`src/rtl/pwm_seq_pkg.sv`:
```
// Shared types and field widths for the PWM descriptor sequencer.
package pwm_seq_pkg;

  localparam int DUTY_W    = 8;
  localparam int DESSERT_W = 16;
  localparam int PNUM_W    = 8;
  localparam int DWELL_W   = 16;
  localparam int LOOP_W    = 8;

  typedef enum logic [2:0] {
    S_IDLE,
    S_LOAD,
    S_RUN,
    S_STOP,
    S_GAP,
    S_DONE
  } seq_state_e;

  // Requested table length saturates at the table depth.
  function automatic int unsigned clamp_len(int unsigned len, int unsigned depth);
    return (len > depth) ? depth : len;
  endfunction

endpackage

```
`src/rtl/pwm_seq_ctrl_if.sv`:
```
// Control/handshake bundle between the sequencer and one pattern_pwm instance.
interface pwm_seq_ctrl_if #(
  parameter int PAT_WIDTH = 16
);
  import pwm_seq_pkg::*;

  logic                 pwm_en;
  logic [DUTY_W-1:0]    duty_num;
  logic [DESSERT_W-1:0] pulse_dessert;
  logic [PNUM_W-1:0]    pulse_num;
  logic [PAT_WIDTH-1:0] PAT;
  logic                 pwm_valid;

  modport master (
    output pwm_en, duty_num, pulse_dessert, pulse_num, PAT,
    input  pwm_valid
  );

  modport slave (
    input  pwm_en, duty_num, pulse_dessert, pulse_num, PAT,
    output pwm_valid
  );

endinterface

```
`src/rtl/pwm_seq_desc_ram.sv`:
```
// Descriptor table: one write port, one enabled registered read port.
module pwm_seq_desc_ram #(
  parameter int DEPTH = 8,
  parameter int WIDTH = 64,
  parameter int AW    = $clog2(DEPTH)
) (
  input  logic             clk,
  input  logic             rst,
  input  logic             we,
  input  logic [AW-1:0]    wr_addr,
  input  logic [WIDTH-1:0] wr_data,
  input  logic             rd_en,
  input  logic [AW-1:0]    rd_addr,
  output logic [WIDTH-1:0] rd_data
);

  logic [WIDTH-1:0] mem [DEPTH];

  // NOTE: the table must read back as zero after reset, so the array is
  // cleared here and therefore maps to flops rather than a RAM primitive.
  always_ff @(posedge clk) begin
    if (rst) begin
      for (int i = 0; i < DEPTH; i++) mem[i] <= '0;
      rd_data <= '0;
    end else begin
      if (we)    mem[wr_addr] <= wr_data;
      if (rd_en) rd_data      <= mem[rd_addr];
    end
  end

endmodule

```
`src/rtl/pwm_seq_ctrl.sv`:
```
// Plays a table of PWM descriptors back-to-back into one pattern_pwm,
// handling finite/infinite bursts, inter-burst gaps, looping and timeouts.
module pwm_seq_ctrl
  import pwm_seq_pkg::*;
#(
  parameter int  _PAT_WIDTH = 16,
  parameter int  _DEPTH     = 8,
  parameter int  _GAP_CYC   = 2,
  parameter int  _TIMEOUT   = 65535,
  localparam int IDX_W      = $clog2(_DEPTH),
  localparam int LEN_W      = IDX_W + 1
) (
  input  logic                  clk,
  input  logic                  rst,
  input  logic                  cfg_we,
  input  logic [IDX_W-1:0]      cfg_addr,
  input  logic [DUTY_W-1:0]     cfg_duty,
  input  logic [DESSERT_W-1:0]  cfg_dessert,
  input  logic [PNUM_W-1:0]     cfg_pnum,
  input  logic [_PAT_WIDTH-1:0] cfg_pat,
  input  logic [DWELL_W-1:0]    cfg_dwell,
  input  logic [LEN_W-1:0]      seq_len,
  input  logic [LOOP_W-1:0]     loop_cnt,
  input  logic                  start,
  input  logic                  stop,
  pwm_seq_ctrl_if.master        pwm,
  output logic                  seq_busy,
  output logic                  seq_done,
  output logic [IDX_W-1:0]      cur_idx,
  output logic                  err
);

  localparam int GAP_W = (_GAP_CYC > 1) ? $clog2(_GAP_CYC) : 1;
  localparam int TMO_W = $clog2(_TIMEOUT + 1);
  localparam logic [TMO_W-1:0] TMO_MAX = TMO_W'(_TIMEOUT);

  typedef struct packed {
    logic [DUTY_W-1:0]     duty;
    logic [DESSERT_W-1:0]  dessert;
    logic [PNUM_W-1:0]     pnum;
    logic [_PAT_WIDTH-1:0] pat;
    logic [DWELL_W-1:0]    dwell;
  } pwm_desc_t;

  seq_state_e       state;
  pwm_desc_t        wr_desc, cur;
  logic             pwm_en_r, abort_r;
  logic [IDX_W-1:0] idx_r, rd_addr;
  logic [LEN_W-1:0] len_r, start_len;
  logic [LOOP_W-1:0] loop_r, pass_cnt;
  logic [GAP_W-1:0] gap_cnt;
  logic [DWELL_W-1:0] dwell_cnt;
  logic [TMO_W-1:0] tmo_cnt;
  logic             rd_en, more_idx, more_pass, is_inf;

  assign wr_desc   = '{duty: cfg_duty, dessert: cfg_dessert, pnum: cfg_pnum,
                       pat: cfg_pat, dwell: cfg_dwell};
  assign start_len = LEN_W'(clamp_len(32'(seq_len), 32'(_DEPTH)));
  assign is_inf    = (cur.pnum == '0);
  assign more_idx  = (LEN_W'(idx_r) + LEN_W'(1)) < len_r;
  assign more_pass = (loop_r == '0) || ((pass_cnt + LOOP_W'(1)) != loop_r);

  // The read register doubles as the field output register, so it only
  // advances when a new descriptor is loaded and holds through RUN/STOP.
  pwm_seq_desc_ram #(
    .DEPTH (_DEPTH),
    .WIDTH ($bits(pwm_desc_t))
  ) u_desc_ram (
    .clk     (clk),
    .rst     (rst),
    .we      (cfg_we && !seq_busy),
    .wr_addr (cfg_addr),
    .wr_data (wr_desc),
    .rd_en   (rd_en),
    .rd_addr (rd_addr),
    .rd_data (cur)
  );

  assign pwm.pwm_en        = pwm_en_r;
  assign pwm.duty_num      = cur.duty;
  assign pwm.pulse_dessert = cur.dessert;
  assign pwm.pulse_num     = cur.pnum;
  assign pwm.PAT           = cur.pat;
  assign cur_idx           = idx_r;

  // NOTE: every signal gets a default first so no path leaves it unassigned,
  // which would otherwise infer a latch.
  always_comb begin
    rd_en   = 1'b0;
    rd_addr = '0;
    unique case (state)
      S_IDLE: rd_en = start && !stop && (start_len != '0);
      S_GAP: begin
        if (!stop && gap_cnt == '0 && (more_idx || more_pass)) begin
          rd_en   = 1'b1;
          rd_addr = more_idx ? idx_r + IDX_W'(1) : '0;
        end
      end
      default: ;
    endcase
  end

  // NOTE: state and registered outputs use non-blocking assignments so every
  // flop samples pre-edge values regardless of statement order.
  always_ff @(posedge clk) begin
    if (rst) begin
      state     <= S_IDLE;
      pwm_en_r  <= 1'b0;
      abort_r   <= 1'b0;
      idx_r     <= '0;
      len_r     <= '0;
      loop_r    <= '0;
      pass_cnt  <= '0;
      gap_cnt   <= '0;
      dwell_cnt <= '0;
      tmo_cnt   <= '0;
      seq_busy  <= 1'b0;
      seq_done  <= 1'b0;
      err       <= 1'b0;
    end else begin
      seq_done <= 1'b0;
      unique case (state)
        S_IDLE: begin
          if (start && !stop) begin
            err      <= 1'b0;
            abort_r  <= 1'b0;
            len_r    <= start_len;
            loop_r   <= loop_cnt;
            pass_cnt <= '0;
            idx_r    <= '0;
            seq_busy <= 1'b1;
            if (start_len == '0) begin
              state    <= S_DONE;
              seq_done <= 1'b1;
            end else begin
              state <= S_LOAD;
            end
          end
        end
        S_LOAD: begin
          if (stop) begin
            state    <= S_DONE;
            seq_done <= 1'b1;
          end else begin
            state     <= S_RUN;
            pwm_en_r  <= 1'b1;
            tmo_cnt   <= '0;
            dwell_cnt <= (cur.dwell == '0) ? '0 : cur.dwell - DWELL_W'(1);
          end
        end
        S_RUN: begin
          if (is_inf) begin
            // Infinite bursts ignore pwm_valid until the dwell has expired.
            if (stop || dwell_cnt == '0) begin
              pwm_en_r <= 1'b0;
              abort_r  <= stop;
              tmo_cnt  <= '0;
              state    <= S_STOP;
            end else begin
              dwell_cnt <= dwell_cnt - DWELL_W'(1);
            end
          end else if (pwm.pwm_valid) begin
            pwm_en_r <= 1'b0;
            if (stop) begin
              state    <= S_DONE;
              seq_done <= 1'b1;
            end else begin
              state   <= S_GAP;
              gap_cnt <= GAP_W'(_GAP_CYC - 1);
            end
          end else if (stop) begin
            pwm_en_r <= 1'b0;
            abort_r  <= 1'b1;
            tmo_cnt  <= '0;
            state    <= S_STOP;
          end else if (tmo_cnt == TMO_MAX) begin
            pwm_en_r <= 1'b0;
            err      <= 1'b1;
            state    <= S_DONE;
            seq_done <= 1'b1;
          end else begin
            tmo_cnt <= tmo_cnt + TMO_W'(1);
          end
        end
        S_STOP: begin
          if (pwm.pwm_valid) begin
            if (abort_r) begin
              state    <= S_DONE;
              seq_done <= 1'b1;
            end else begin
              state   <= S_GAP;
              gap_cnt <= GAP_W'(_GAP_CYC - 1);
            end
          end else if (tmo_cnt == TMO_MAX) begin
            err      <= 1'b1;
            state    <= S_DONE;
            seq_done <= 1'b1;
          end else begin
            tmo_cnt <= tmo_cnt + TMO_W'(1);
          end
        end
        S_GAP: begin
          if (stop) begin
            state    <= S_DONE;
            seq_done <= 1'b1;
          end else if (gap_cnt != '0) begin
            gap_cnt <= gap_cnt - GAP_W'(1);
          end else if (rd_en) begin
            state <= S_LOAD;
            idx_r <= rd_addr;
            if (!more_idx && loop_r != '0) pass_cnt <= pass_cnt + LOOP_W'(1);
          end else begin
            state    <= S_DONE;
            seq_done <= 1'b1;
          end
        end
        S_DONE: begin
          state    <= S_IDLE;
          seq_busy <= 1'b0;
        end
        default: state <= S_IDLE;
      endcase
    end
  end

endmodule

```
`src/flat_wrapper.sv`:
```
// flat-port wrapper written by rule: the top's interface ports become plain ports
module pwm_seq_ctrl_flat import pwm_seq_pkg::*;
#(
  parameter int  _PAT_WIDTH = 16,
  parameter int  _DEPTH     = 8,
  parameter int  _GAP_CYC   = 2,
  parameter int  _TIMEOUT   = 65535,
  localparam int IDX_W      = $clog2(_DEPTH),
  localparam int LEN_W      = IDX_W + 1
)
  (clk, rst, cfg_we, cfg_addr, cfg_duty, cfg_dessert, cfg_pnum, cfg_pat, cfg_dwell, seq_len, loop_cnt, start, stop, seq_busy, seq_done, cur_idx, err, pwm_pwm_en, pwm_duty_num, pwm_pulse_dessert, pwm_pulse_num, pwm_PAT, pwm_pwm_valid);
  pwm_seq_ctrl_if #(.PAT_WIDTH(16)) pwm_i ();
  input  logic clk;
  input  logic rst;
  input  logic cfg_we;
  input  logic [IDX_W-1:0] cfg_addr;
  input  logic [DUTY_W-1:0] cfg_duty;
  input  logic [DESSERT_W-1:0] cfg_dessert;
  input  logic [PNUM_W-1:0] cfg_pnum;
  input  logic [_PAT_WIDTH-1:0] cfg_pat;
  input  logic [DWELL_W-1:0] cfg_dwell;
  input  logic [LEN_W-1:0] seq_len;
  input  logic [LOOP_W-1:0] loop_cnt;
  input  logic start;
  input  logic stop;
  output logic seq_busy;
  output logic seq_done;
  output logic [IDX_W-1:0] cur_idx;
  output logic err;
  output wire logic [$bits(pwm_i.pwm_en)-1:0] pwm_pwm_en;
  output wire logic [$bits(pwm_i.duty_num)-1:0] pwm_duty_num;
  output wire logic [$bits(pwm_i.pulse_dessert)-1:0] pwm_pulse_dessert;
  output wire logic [$bits(pwm_i.pulse_num)-1:0] pwm_pulse_num;
  output wire logic [$bits(pwm_i.PAT)-1:0] pwm_PAT;
  input wire logic [$bits(pwm_i.pwm_valid)-1:0] pwm_pwm_valid;
  assign pwm_pwm_en = pwm_i.pwm_en;
  assign pwm_duty_num = pwm_i.duty_num;
  assign pwm_pulse_dessert = pwm_i.pulse_dessert;
  assign pwm_pulse_num = pwm_i.pulse_num;
  assign pwm_PAT = pwm_i.PAT;
  assign pwm_i.pwm_valid = pwm_pwm_valid;
  pwm_seq_ctrl #(._PAT_WIDTH(_PAT_WIDTH), ._DEPTH(_DEPTH), ._GAP_CYC(_GAP_CYC), ._TIMEOUT(_TIMEOUT)) u_core (.clk(clk), .rst(rst), .cfg_we(cfg_we), .cfg_addr(cfg_addr), .cfg_duty(cfg_duty), .cfg_dessert(cfg_dessert), .cfg_pnum(cfg_pnum), .cfg_pat(cfg_pat), .cfg_dwell(cfg_dwell), .seq_len(seq_len), .loop_cnt(loop_cnt), .start(start), .stop(stop), .pwm(pwm_i), .seq_busy(seq_busy), .seq_done(seq_done), .cur_idx(cur_idx), .err(err));
endmodule
```
`config.mk`:
```
export PLATFORM = ihp-sg13g2
export DESIGN_NAME = pwm_seq_ctrl_flat
export DESIGN_NICKNAME = d
export VERILOG_FILES = /design/src/rtl/pwm_seq_pkg.sv /design/src/rtl/pwm_seq_ctrl_if.sv /design/src/rtl/pwm_seq_desc_ram.sv /design/src/rtl/pwm_seq_ctrl.sv /design/src/flat_wrapper.sv
export SDC_FILE = /design/constraint.sdc
export NUM_CORES = 1
export LEC_CHECK = 0
export ABC_AREA = 1
export CELL_PAD_IN_SITES_DETAIL_PLACEMENT = 1
export CELL_PAD_IN_SITES_GLOBAL_PLACEMENT = 2
export CORE_MARGIN = 24
export CORE_UTILIZATION = 43
export CTS_BUF_LIST = sg13g2_buf_8
export DETAILED_ROUTE_END_ITERATION = 8
export DONT_BUFFER_PORTS = 1
export PLACE_DENSITY = 0.95
export SLEW_MARGIN = 30
export SYNTH_ARGS = -nofsm -noshare
export SYNTH_HDL_FRONTEND = slang
export SYNTH_SLANG_ARGS = --single-unit
```
`constraint.sdc`:
```
create_clock -name clk -period 2.1 [get_ports clk]
set_input_delay 0.315 -clock clk [delete_from_list [all_inputs] [get_ports clk]]
set_output_delay 0.315 -clock clk [all_outputs]
set_load 0.01 [all_outputs]
```
==> flow_metrics.tcl, run 1 <==
set metrics [dict create \
    outcome "finished with violations" \
    violations "fanout limit, setup timing" \
    drt-total-wl_um 149000 \
    critPathLaunchType "register" \
    cts_root_buffer "buf_8" \
    powerDensity_nw_per_um2 434 \
    core-area_um2 134000 \
    clockBufferDepth 3 \
    hold_viol 0 \
    grt_max_degree 109 \
    synthCells 3851 \
    netlist_area_um2 58500 \
    finalSetupTns_ns -0.145 \
    utilization_pct 52.5 \
    dp_hpwl_um 113000 \
    drt_first_pass_iters 5 \
    place_congestion 0.477 \
    min_period_ns 2.14 \
    post-route-period-util_pct 102 \
    hold_class "primary input to register" \
    rsz0062_at_grt "true" \
    synth_top_area_share_pct 53.6 \
    portBuffers 0 \
    io_pins 140 \
    wl_per_cell_um 31.2 \
    drive_gt1_share_pct 12.1 \
    final_cell_mix "790 x nand2_1, 640 x tiehi, 636 x dfrbpq_1" \
    synth_ff_type "dfrbpq_1" \
    gr-total-overflow 0 \
    final_max_slew_viol_count 0 \
    maxSlewHeadroom_pct 74.5 \
    clock.fmax_mhz 468 \
    synth_top_cell_by_area "dfrbpq_1" \
    holdPathStages 2 \
    crit_top_cell "nand3_1" \
    ant_nets 0 \
    hold_start "rst" \
    path_class "register to register" \
    antenna_found_initial 1 \
    routed_via_density 6.04 \
    fin_skew_ns 0.00972 \
    path_max_fanout 8 \
    cp_slowest_cell "dfrbpq_2" \
    max-cap-violations 0 \
    end_kind "register" \
    dieArea_um2 174000 \
    yosys-top-cells-area "dfrbpq_1 54%, nand2_1 11%, o21ai_1 8.7%" \
    drv_fanout 1 \
    hold-path-endpoint "u_core.u_desc_ram.rd_data[40]" \
    fillCellCount 9175 \
    layout.cells.non_filler 4785 \
    grt_first_pass_wirelength_um 222000 \
    ys_warn_count 1 \
    num_rows 96 \
    nWellTaps 0 \
    path_cells "nand3_1, nor2_2, nand4_1, nand2_1, nand2_2, nand2_2, nand2_2, nand3_1, buf_8, nand3_1, buf_8, buf_8, buf_16, buf_16, buf_16, nand2_2, nand3_1, nand3_1, nand2_1, nor2b_2, nor2b_1" \
    cp.arrival_ns 2.42 \
    p_leak_nw 3840 \
    layout_setup_ws_ns -0.0384 \
    ir_drop_v 0.0180 \
    ys_seq_elements 640 \
    die_w_um 417 \
    dp_cells 4668 \
    grt_pass1_vias 29969 \
    n_antenna_cell 0 \
    r2r_cells 21 \
    r2r_start "u_core.pass_cnt[0]" \
    area_growth_pct 20.1 \
    critical_path.top_delay_family "simple AND/OR/NAND/NOR gates" \
    synth_area_per_cell_um2 15.2 \
    cpPeakStageDelay_ns 0.21 \
    tightest_slew_ns 0.640 \
    cts_sinks 640 \
    drtIter0Drc 1373 \
    h-tree-depth 4 \
    layout.nets 4872 \
    die_h_um 417 \
    mostFrequentLayoutCell "nand2_1" \
    clk_latency_ns 0.40 \
    worst-path-buf-inv 6 \
    vias 28909 \
    cp.required_ns 2.38 \
    cts_made_buffers 97 \
    cts_tree "built" \
    r2r-end "u_core.u_desc_ram.rd_data[50]" \
    initial_core_util_pct 43.7 \
    synth_cell_type_count 33 \
    r2r_slack_ns -0.04 \
    drc 0 \
    grt.total_usage_pct 10.8 \
    synth_seq_area_share_pct 53.6 \
    clk_pin_slew_worst_paths_ns 0.03 \
    setup_viol 10 \
]
==> what timing repair did <==
action | 4_1_cts | 5_1_grt
endpoints found under the hold margin | 1 | 2
resized for setup | 17 | 299
hold buffers | 1 | 2
setup endpoints to repair | 46 | 163
setup buffers | 2 | 18
pin swaps | 5 | 89
==> how the worst max path moves through the flow <==
| stage | cells after the start | to | slack (ns) | start |
|---|---|---|---|---|
| after floorplan | 18 | u_core.tmo_cnt[10] | 0.20 | u_core.tmo_cnt[1] |
| after global placement | 19 | u_core.u_desc_ram.rd_data[9] | -0.02 | u_core.pass_cnt[0] |
| after detailed placement | 18 | u_core.u_desc_ram.rd_data[48] | -0.04 | u_core.pass_cnt[0] |
| after CTS | 18 | u_core.u_desc_ram.rd_data[48] | -0.008 | u_core.pass_cnt[0] |
| after global routing | 20 | u_core.u_desc_ram.rd_data[48] | -0.20 | u_core.pass_cnt[0] |
| final | 21 | u_core.u_desc_ram.rd_data[50] | -0.04 | u_core.pass_cnt[0] |
==> power breakdown <==
part	total (W)	internal (W)	switching, W
Clock	0.00653	0.00340	0.00313
Sequential	0.0186	0.0180	0.000621
Combinational	0.00534	0.00207	0.00328
==> state kept, by name, indices dropped and copies added, names as in the netlist <==
signal and flops:
u_core.state 3, u_core.pass_cnt 8, u_core.pwm.pwm_en 1, u_core.cur_idx 3, u_core.err 1, u_core.seq_done 1, u_core.dwell_cnt 16, u_core.abort_r 1
u_core.len_r 4, u_core.loop_r 8, u_core.u_desc_ram.rd_data 64, u_core.seq_busy 1, u_core.tmo_cnt 16, u_core.u_desc_ram.mem 512, u_core.gap_cnt 1
==> Yosys cell counts (all sizes together) (18+ instances only) <==
library cell / n
nand2: 916
dfrbpq: 640
o21ai: 559
nand3: 414
buf: 380
nand4: 264
inv: 198
nor2b: 141
a21oi: 131
nor2: 110
nor3: 33
xnor2: 22
nand2b: 18
==> per-stage QoR <==
step / power, W / hold slack (ns) / instance area (um^2) / setup slack (ns)
6_report: 0.0305 / 0.0508 / 70300 / -0.0384
5_1_grt: 0.0317 / 0.00343 / 70300 / -0.204
4_1_cts: 0.0303 / 0.00409 / 68000 / -0.00767
3_5_place_dp: 0.0238 / 0.282 / 65600 / -0.0403
3_3_place_gp: 0.0237 / 0.277 / 65600 / -0.0178
2_1_floorplan: 0.0221 / 0.268 / 63100 / 0.197
==> layout make-up <==
cell class / count / area, um^2 / area share [%]
multi-input cells: 2632 / 23500 / 33.5
flip-flops and latches: 640 / 31400 / 44.6
inverters: 198 / 1100 / 1.57
clock buffers: 97 / 2290 / 3.26
repair buffers: 578 / 7340 / 10.4
tie cells: 640 / 4640 / 6.61
==> per-layer routing <==
metal   global-route usage, %  routed length (um)
Metal2                   27.3               82000
Metal3                   16.8               62700
Metal4                  0.287                4510
Metal5                 0.0333                 128
==> cell families after synthesis <==
family	after synthesis	synth area share, %
and+or+nand+nor	1906	27.6
AOI/OAI and AO/OA	702	11.0
DFF	640	53.6
buffers and inverters	578	7.23
xor gates and xnor gates	24	0.596
other	1	0.0124
(Power assumes the default switching activity.)
==> inputs of run 2 (changes only) <==
--- a/config.mk
+++ b/config.mk
@@ -9,12 +9,13 @@
 export CELL_PAD_IN_SITES_DETAIL_PLACEMENT = 1
 export CELL_PAD_IN_SITES_GLOBAL_PLACEMENT = 2
 export CORE_MARGIN = 24
-export CORE_UTILIZATION = 43
+export CORE_UTILIZATION = 34
 export CTS_BUF_LIST = sg13g2_buf_8
 export DETAILED_ROUTE_END_ITERATION = 8
 export DONT_BUFFER_PORTS = 1
-export PLACE_DENSITY = 0.95
+export PLACE_DENSITY = 0.8
 export SLEW_MARGIN = 30
 export SYNTH_ARGS = -nofsm -noshare
 export SYNTH_HDL_FRONTEND = slang
 export SYNTH_SLANG_ARGS = --single-unit
+export TNS_END_PERCENT = 10
==> run 2 against run 1 <==
Compared with the run above:
- the run still ends with fanout limit, setup timing unresolved
- combinational power increased by 6.2%
- power increased by 1.3%
- critical path depth grew 6
- sequential share of layout area is 0.093 points higher
- cell area shrank 0.18%
- clock power rose by 1%
- sequential power about the same
- critical path type unchanged
- critical endpoint is now u_core.pass_cnt[4]
==> flow_metrics.tcl, run 2 (synthesis results as in run 1) <==
set metrics [dict create \
    outcome "finished with violations" \
    violations "fanout limit, setup timing" \
    final_cell_mix "855 x nand2_1, 640 x tiehi, 631 x dfrbpq_1" \
    grt_first_pass_wirelength_um 230000 \
    clockBufferDepth 3 \
    drive_gt1_share_pct 11.7 \
    layout.cells.non_filler 4829 \
    dp_hpwl_um 117000 \
    wl_per_cell_um 31.9 \
    clk_pin_slew_worst_paths_ns 0.04 \
    portBuffers 0 \
    tightest_slew_ns 0.590 \
    dieArea_um2 214000 \
    dp_cells 4694 \
    cp.required_ns 2.37 \
    cts_sinks 640 \
    core-area_um2 171000 \
    final_area_um2 70100 \
    antenna_found_initial 0 \
    num_rows 109 \
    hold_viol 0 \
    cts_root_buffer "buf_8" \
    gr-total-overflow 0 \
    h-tree-depth 4 \
    drt-total-wl_um 154000 \
    ant_nets 0 \
    reg_top3 "u_core.u_desc_ram.mem: 512 flops, u_core.u_desc_ram.rd_data: 64 flops" \
    rsz0062_at_grt "true" \
    cts_made_buffers 97 \
    io_pins 140 \
    finalSetupTns_ns -4.04 \
    drc 0 \
    largest_reg_flops 512 \
    utilization_pct 41.0 \
    grt_max_degree 109 \
    drt_first_pass_iters 4 \
    nWellTaps 0 \
    setup_viol 65 \
    place_congestion 0.485 \
    drtIter0Drc 1389 \
    maxSlewHeadroom_pct 76.5 \
    r2r_slack_ns -0.15 \
    n_antenna_cell 0 \
    path_max_fanout 3 \
    grt.total_usage_pct 9.15 \
    cts_tree "built" \
    vias 28732 \
    fin_skew_ns 0.00864 \
    hold_class "primary input to register" \
    min_period_ns 2.25 \
    layout_setup_ws_ns -0.149 \
    final_max_slew_viol_count 0 \
    end_kind "register" \
    initial_core_util_pct 34.2 \
    drv_fanout 1 \
    total_power_w 0.0309 \
    powerDensity_nw_per_um2 440 \
    cp.arrival_ns 2.52 \
    max-cap-violations 0 \
    post-route-period-util_pct 107 \
    routed_via_density 5.95 \
    die_w_um 463 \
    die_h_um 463 \
    mostFrequentLayoutCell "nand2_1" \
    layout.nets 4916 \
    largest-register "u_core.u_desc_ram.mem" \
    clock.fmax_mhz 445 \
    dpl-instance-area_um2 66100 \
    critPathLaunchType "register" \
    grt_pass1_vias 30556 \
    path_class "register to register" \
    p_leak_nw 6160 \
    ir_drop_v 0.0175 \
    clk_latency_ns 0.40 \
    area_growth_pct 19.9 \
]
==> run 2: area by class of cell <==
| class | instances | area (um^2) |
|---|---|---|
| clock buffers | 97 | 2290 |
| multi-input cells | 2632 | 23300 |
| tie cells | 640 | 4640 |
| flip-flops and latches | 640 | 31400 |
| fillers | 12148 | 101000 |
| inverters | 198 | 1110 |
| repair buffers | 622 | 7390 |
==> run 2: path summary, 6_finish.rpt <==
check | depth (start not counted) | to | from
max | 27 | u_core.pass_cnt[4] | u_core.pass_cnt[1]
max reg2reg | 27 | u_core.pass_cnt[4] | u_core.pass_cnt[1]
min reg2reg | 2 | u_core.u_desc_ram.mem[0][3] | u_core.u_desc_ram.mem[0][3]
min | 2 | u_core.u_desc_ram.rd_data[48] | rst
==> run 2: per-stage QoR <==
step	worst slack (ns)	hold WS [ns]
floorplan	0.197	0.268
global placement	-0.139	0.278
detailed placement	-0.178	0.281
CTS	-0.0992	0.00134
global route	-0.329	0.00562
finish	-0.149	0.0577
==> run 2: metal layers <==
layer	vias up	wire, um	track usage (%)
Metal1	14788	-	-
Metal2	13541	80600	21.7
Metal3	403	71100	15.4
Metal4	0	2630	0.0270
Metal5	-	0	0
==> run 2: where the power goes <==
group	switching [W]	internal [W]	total (W)
Sequential	0.000628	0.0180	0.0186
Combinational	0.00336	0.00231	0.00567
Clock	0.00319	0.00340	0.00660
==> run 2: what timing repair did <==
action	CTS	global route
resized for setup	97	136
cloned	0	0
setup buffers	25	14
endpoints found under the hold margin	3	2
hold buffers	3	2
pin swaps	25	49
setup endpoints to repair	68	108
==> run 2: critical path, stage by stage, from the launching register on <==
cell,delay [ns]
dfrbpq_2,0.20
buf_8,0.07
nand4_1,0.16
nand2b_1,0.11
nand2_2,0.07
buf_1,0.07
buf_1,0.06
buf_1,0.06
buf_1,0.06
buf_1,0.06
buf_1,0.06
buf_1,0.07
buf_1,0.07
buf_1,0.06
buf_1,0.07
buf_2,0.08
buf_2,0.07
buf_2,0.07
buf_2,0.07
buf_1,0.07
buf_1,0.07
buf_1,0.06
buf_1,0.07
buf_1,0.07
buf_1,0.07
inv_2,0.03
a21oi_2,0.06
nor3_2,0.09
==> inputs of run 3 (changes only) <==
--- a/config.mk
+++ b/config.mk
@@ -14,6 +14,8 @@
 export DETAILED_ROUTE_END_ITERATION = 8
 export DONT_BUFFER_PORTS = 1
 export PLACE_DENSITY = 0.8
+export SETUP_SLACK_MARGIN = 0.3
+export SKIP_LAST_GASP = 1
 export SLEW_MARGIN = 30
 export SYNTH_ARGS = -nofsm -noshare
 export SYNTH_HDL_FRONTEND = slang
==> run 3 against run 2 <==
Compared with the run above:
- the run still ends with fanout limit, setup timing unresolved
- global-route usage about the same
- non-clock buffer count increased by 12
- sequential share of layout area increased by 0.22 points
- core utilization decreased by 0.21 points
- setup slack got worse by 0.17 ns
- critical endpoint is now u_core.pass_cnt[0]
==> flow_metrics.tcl, run 3 (synthesis results as in run 1) <==
set metrics [dict create \
    outcome "finished with violations" \
    violations "fanout limit, setup timing" \
    clk_pin_slew_worst_paths_ns 0.04 \
    clk_latency_ns 0.40 \
    clockBufferDepth 3 \
    min_period_ns 2.42 \
    gr-total-overflow 0 \
    grt_first_pass_wirelength_um 229000 \
    grt_pass1_vias 30472 \
    largest_reg_flops 512 \
    hold_viol 0 \
    initial_core_util_pct 34.2 \
    critical_path.top_delay_family "buffers and inverters" \
    grt.total_usage_pct 9.11 \
    max-cap-violations 0 \
    wl_per_cell_um 31.6 \
    tightest_slew_ns 0.525 \
    r2r_slack_ns -0.32 \
    io_pins 140 \
    hold-path-endpoint "u_core.u_desc_ram.rd_data[49]" \
    drt_first_pass_iters 4 \
    dp_cells 4692 \
    grt_max_degree 109 \
    mostFrequentLayoutCell "nand2_1" \
    maxSlewHeadroom_pct 79.1 \
    r2r_start "u_core.pass_cnt[0]" \
    cp_slowest_cell "dfrbpq_2" \
    core-area_um2 171000 \
    drtIter0Drc 1391 \
    largest-register "u_core.u_desc_ram.mem" \
    final_max_slew_viol_count 0 \
    routed_via_density 5.88 \
    fin_skew_ns 0.0134 \
    h-tree-depth 4 \
    layout.nets 4929 \
    ant_nets 0 \
    critPathLaunchType "register" \
    drt-total-wl_um 154000 \
    cts_made_buffers 98 \
    fillCellCount 12099 \
    hold_class "primary input to register" \
    area_growth_pct 19.3 \
    n_antenna_cell 0 \
    nWellTaps 0 \
    cts_root_buffer "buf_8" \
    drc 0 \
    die_w_um 463 \
    post-route-period-util_pct 115 \
    path_max_fanout 2 \
    cts_tree "built" \
    p_leak_nw 6190 \
    path_class "register to register" \
    holdPathStages 2 \
    total_power_w 0.0313 \
    setup_viol 67 \
    antenna_found_initial 0 \
    hold_start "rst" \
    vias 28601 \
    end_kind "register" \
    whs_ns 0.0492 \
    clock.fmax_mhz 413 \
    powerDensity_nw_per_um2 449 \
    num_rows 109 \
    cpPeakStageDelay_ns 0.20 \
    cp.required_ns 2.37 \
    cts_sinks 640 \
    finalSetupTns_ns -9.26 \
    die_h_um 463 \
    dp_hpwl_um 116000 \
    r2r-end "u_core.pass_cnt[0]" \
    place_congestion 0.484 \
    portBuffers 0 \
    drv_fanout 1 \
    r2r_cells 31 \
    reg_top3 "u_core.u_desc_ram.mem: 512 flops, u_core.u_desc_ram.rd_data: 64 flops" \
    ir_drop_v 0.0273 \
    final_cell_mix "897 x nand2_1, 640 x tiehi, 637 x dfrbpq_1" \
    worst-path-buf-inv 29 \
    layout.cells.non_filler 4862 \
    cp.arrival_ns 2.69 \
    rsz0062_at_grt "true" \
    layout_setup_ws_ns -0.321 \
    dieArea_um2 214000 \
    crit_top_cell "buf_1" \
    drive_gt1_share_pct 9.54 \
]
[run 3: per-stage QoR]
step                      util [%]  cell area [um^2]  setup slack [ns]
after detailed placement      38.8             66300            -0.250
after CTS                     40.7             69600           -0.0612
after floorplan                  -             63200             0.216
after global routing          40.8             69800            -0.493
final                         40.8             69800            -0.321
after global placement        38.8             66200            -0.220
[run 3: worst max path at each step]
stage / start / end / slack (ns) / cells past startpoint
finish: u_core.pass_cnt[0] / u_core.pass_cnt[0] / -0.32 / 31
global route: u_core.pass_cnt[0] / u_core.u_desc_ram.rd_data[17] / -0.49 / 24
CTS: u_core.pass_cnt[0] / u_core.u_desc_ram.rd_data[18] / -0.06 / 21
detailed placement: u_core.pass_cnt[2] / u_core.u_desc_ram.rd_data[0] / -0.25 / 18
global placement: u_core.pass_cnt[0] / u_core.u_desc_ram.rd_data[40] / -0.22 / 17
floorplan: u_core.tmo_cnt[1] / u_core.tmo_cnt[10] / 0.22 / 18
[run 3: per-layer routing]
metal	vias up	track usage, %	wire length [um]
Metal5	-	0	6
Metal4	2	0.0772	1990
Metal3	305	15.1	69800
Metal2	13462	21.9	81900
Metal1	14832	-	-
[run 3: timing repair]
action	CTS	global route
hold endpoints to repair	4	3
hold buffers	4	3
endpoints found under the setup margin	116	307
pin swaps	9	5
gates resized for setup	51	17
setup buffers	40	5
[run 3: power breakdown]
part | switching [W] | total [W] | internal, W
clock | 0.00334 | 0.00730 | 0.00396
sequential | 0.000641 | 0.0186 | 0.0180
combinational | 0.00327 | 0.00542 | 0.00215
[run 3: area by class of cell]
type                       instances  area [um^2]  share of cell area, %
sequential                       640        31400                   44.9
multi-input combinational       2632        23000                   33.0
timing repair buffer             634         6960                   9.97
tie                              640         4640                   6.66
clock buffer                     113         2670                   3.82
inverter                         198         1100                   1.58
clock inverter                     5         32.7                 0.0468
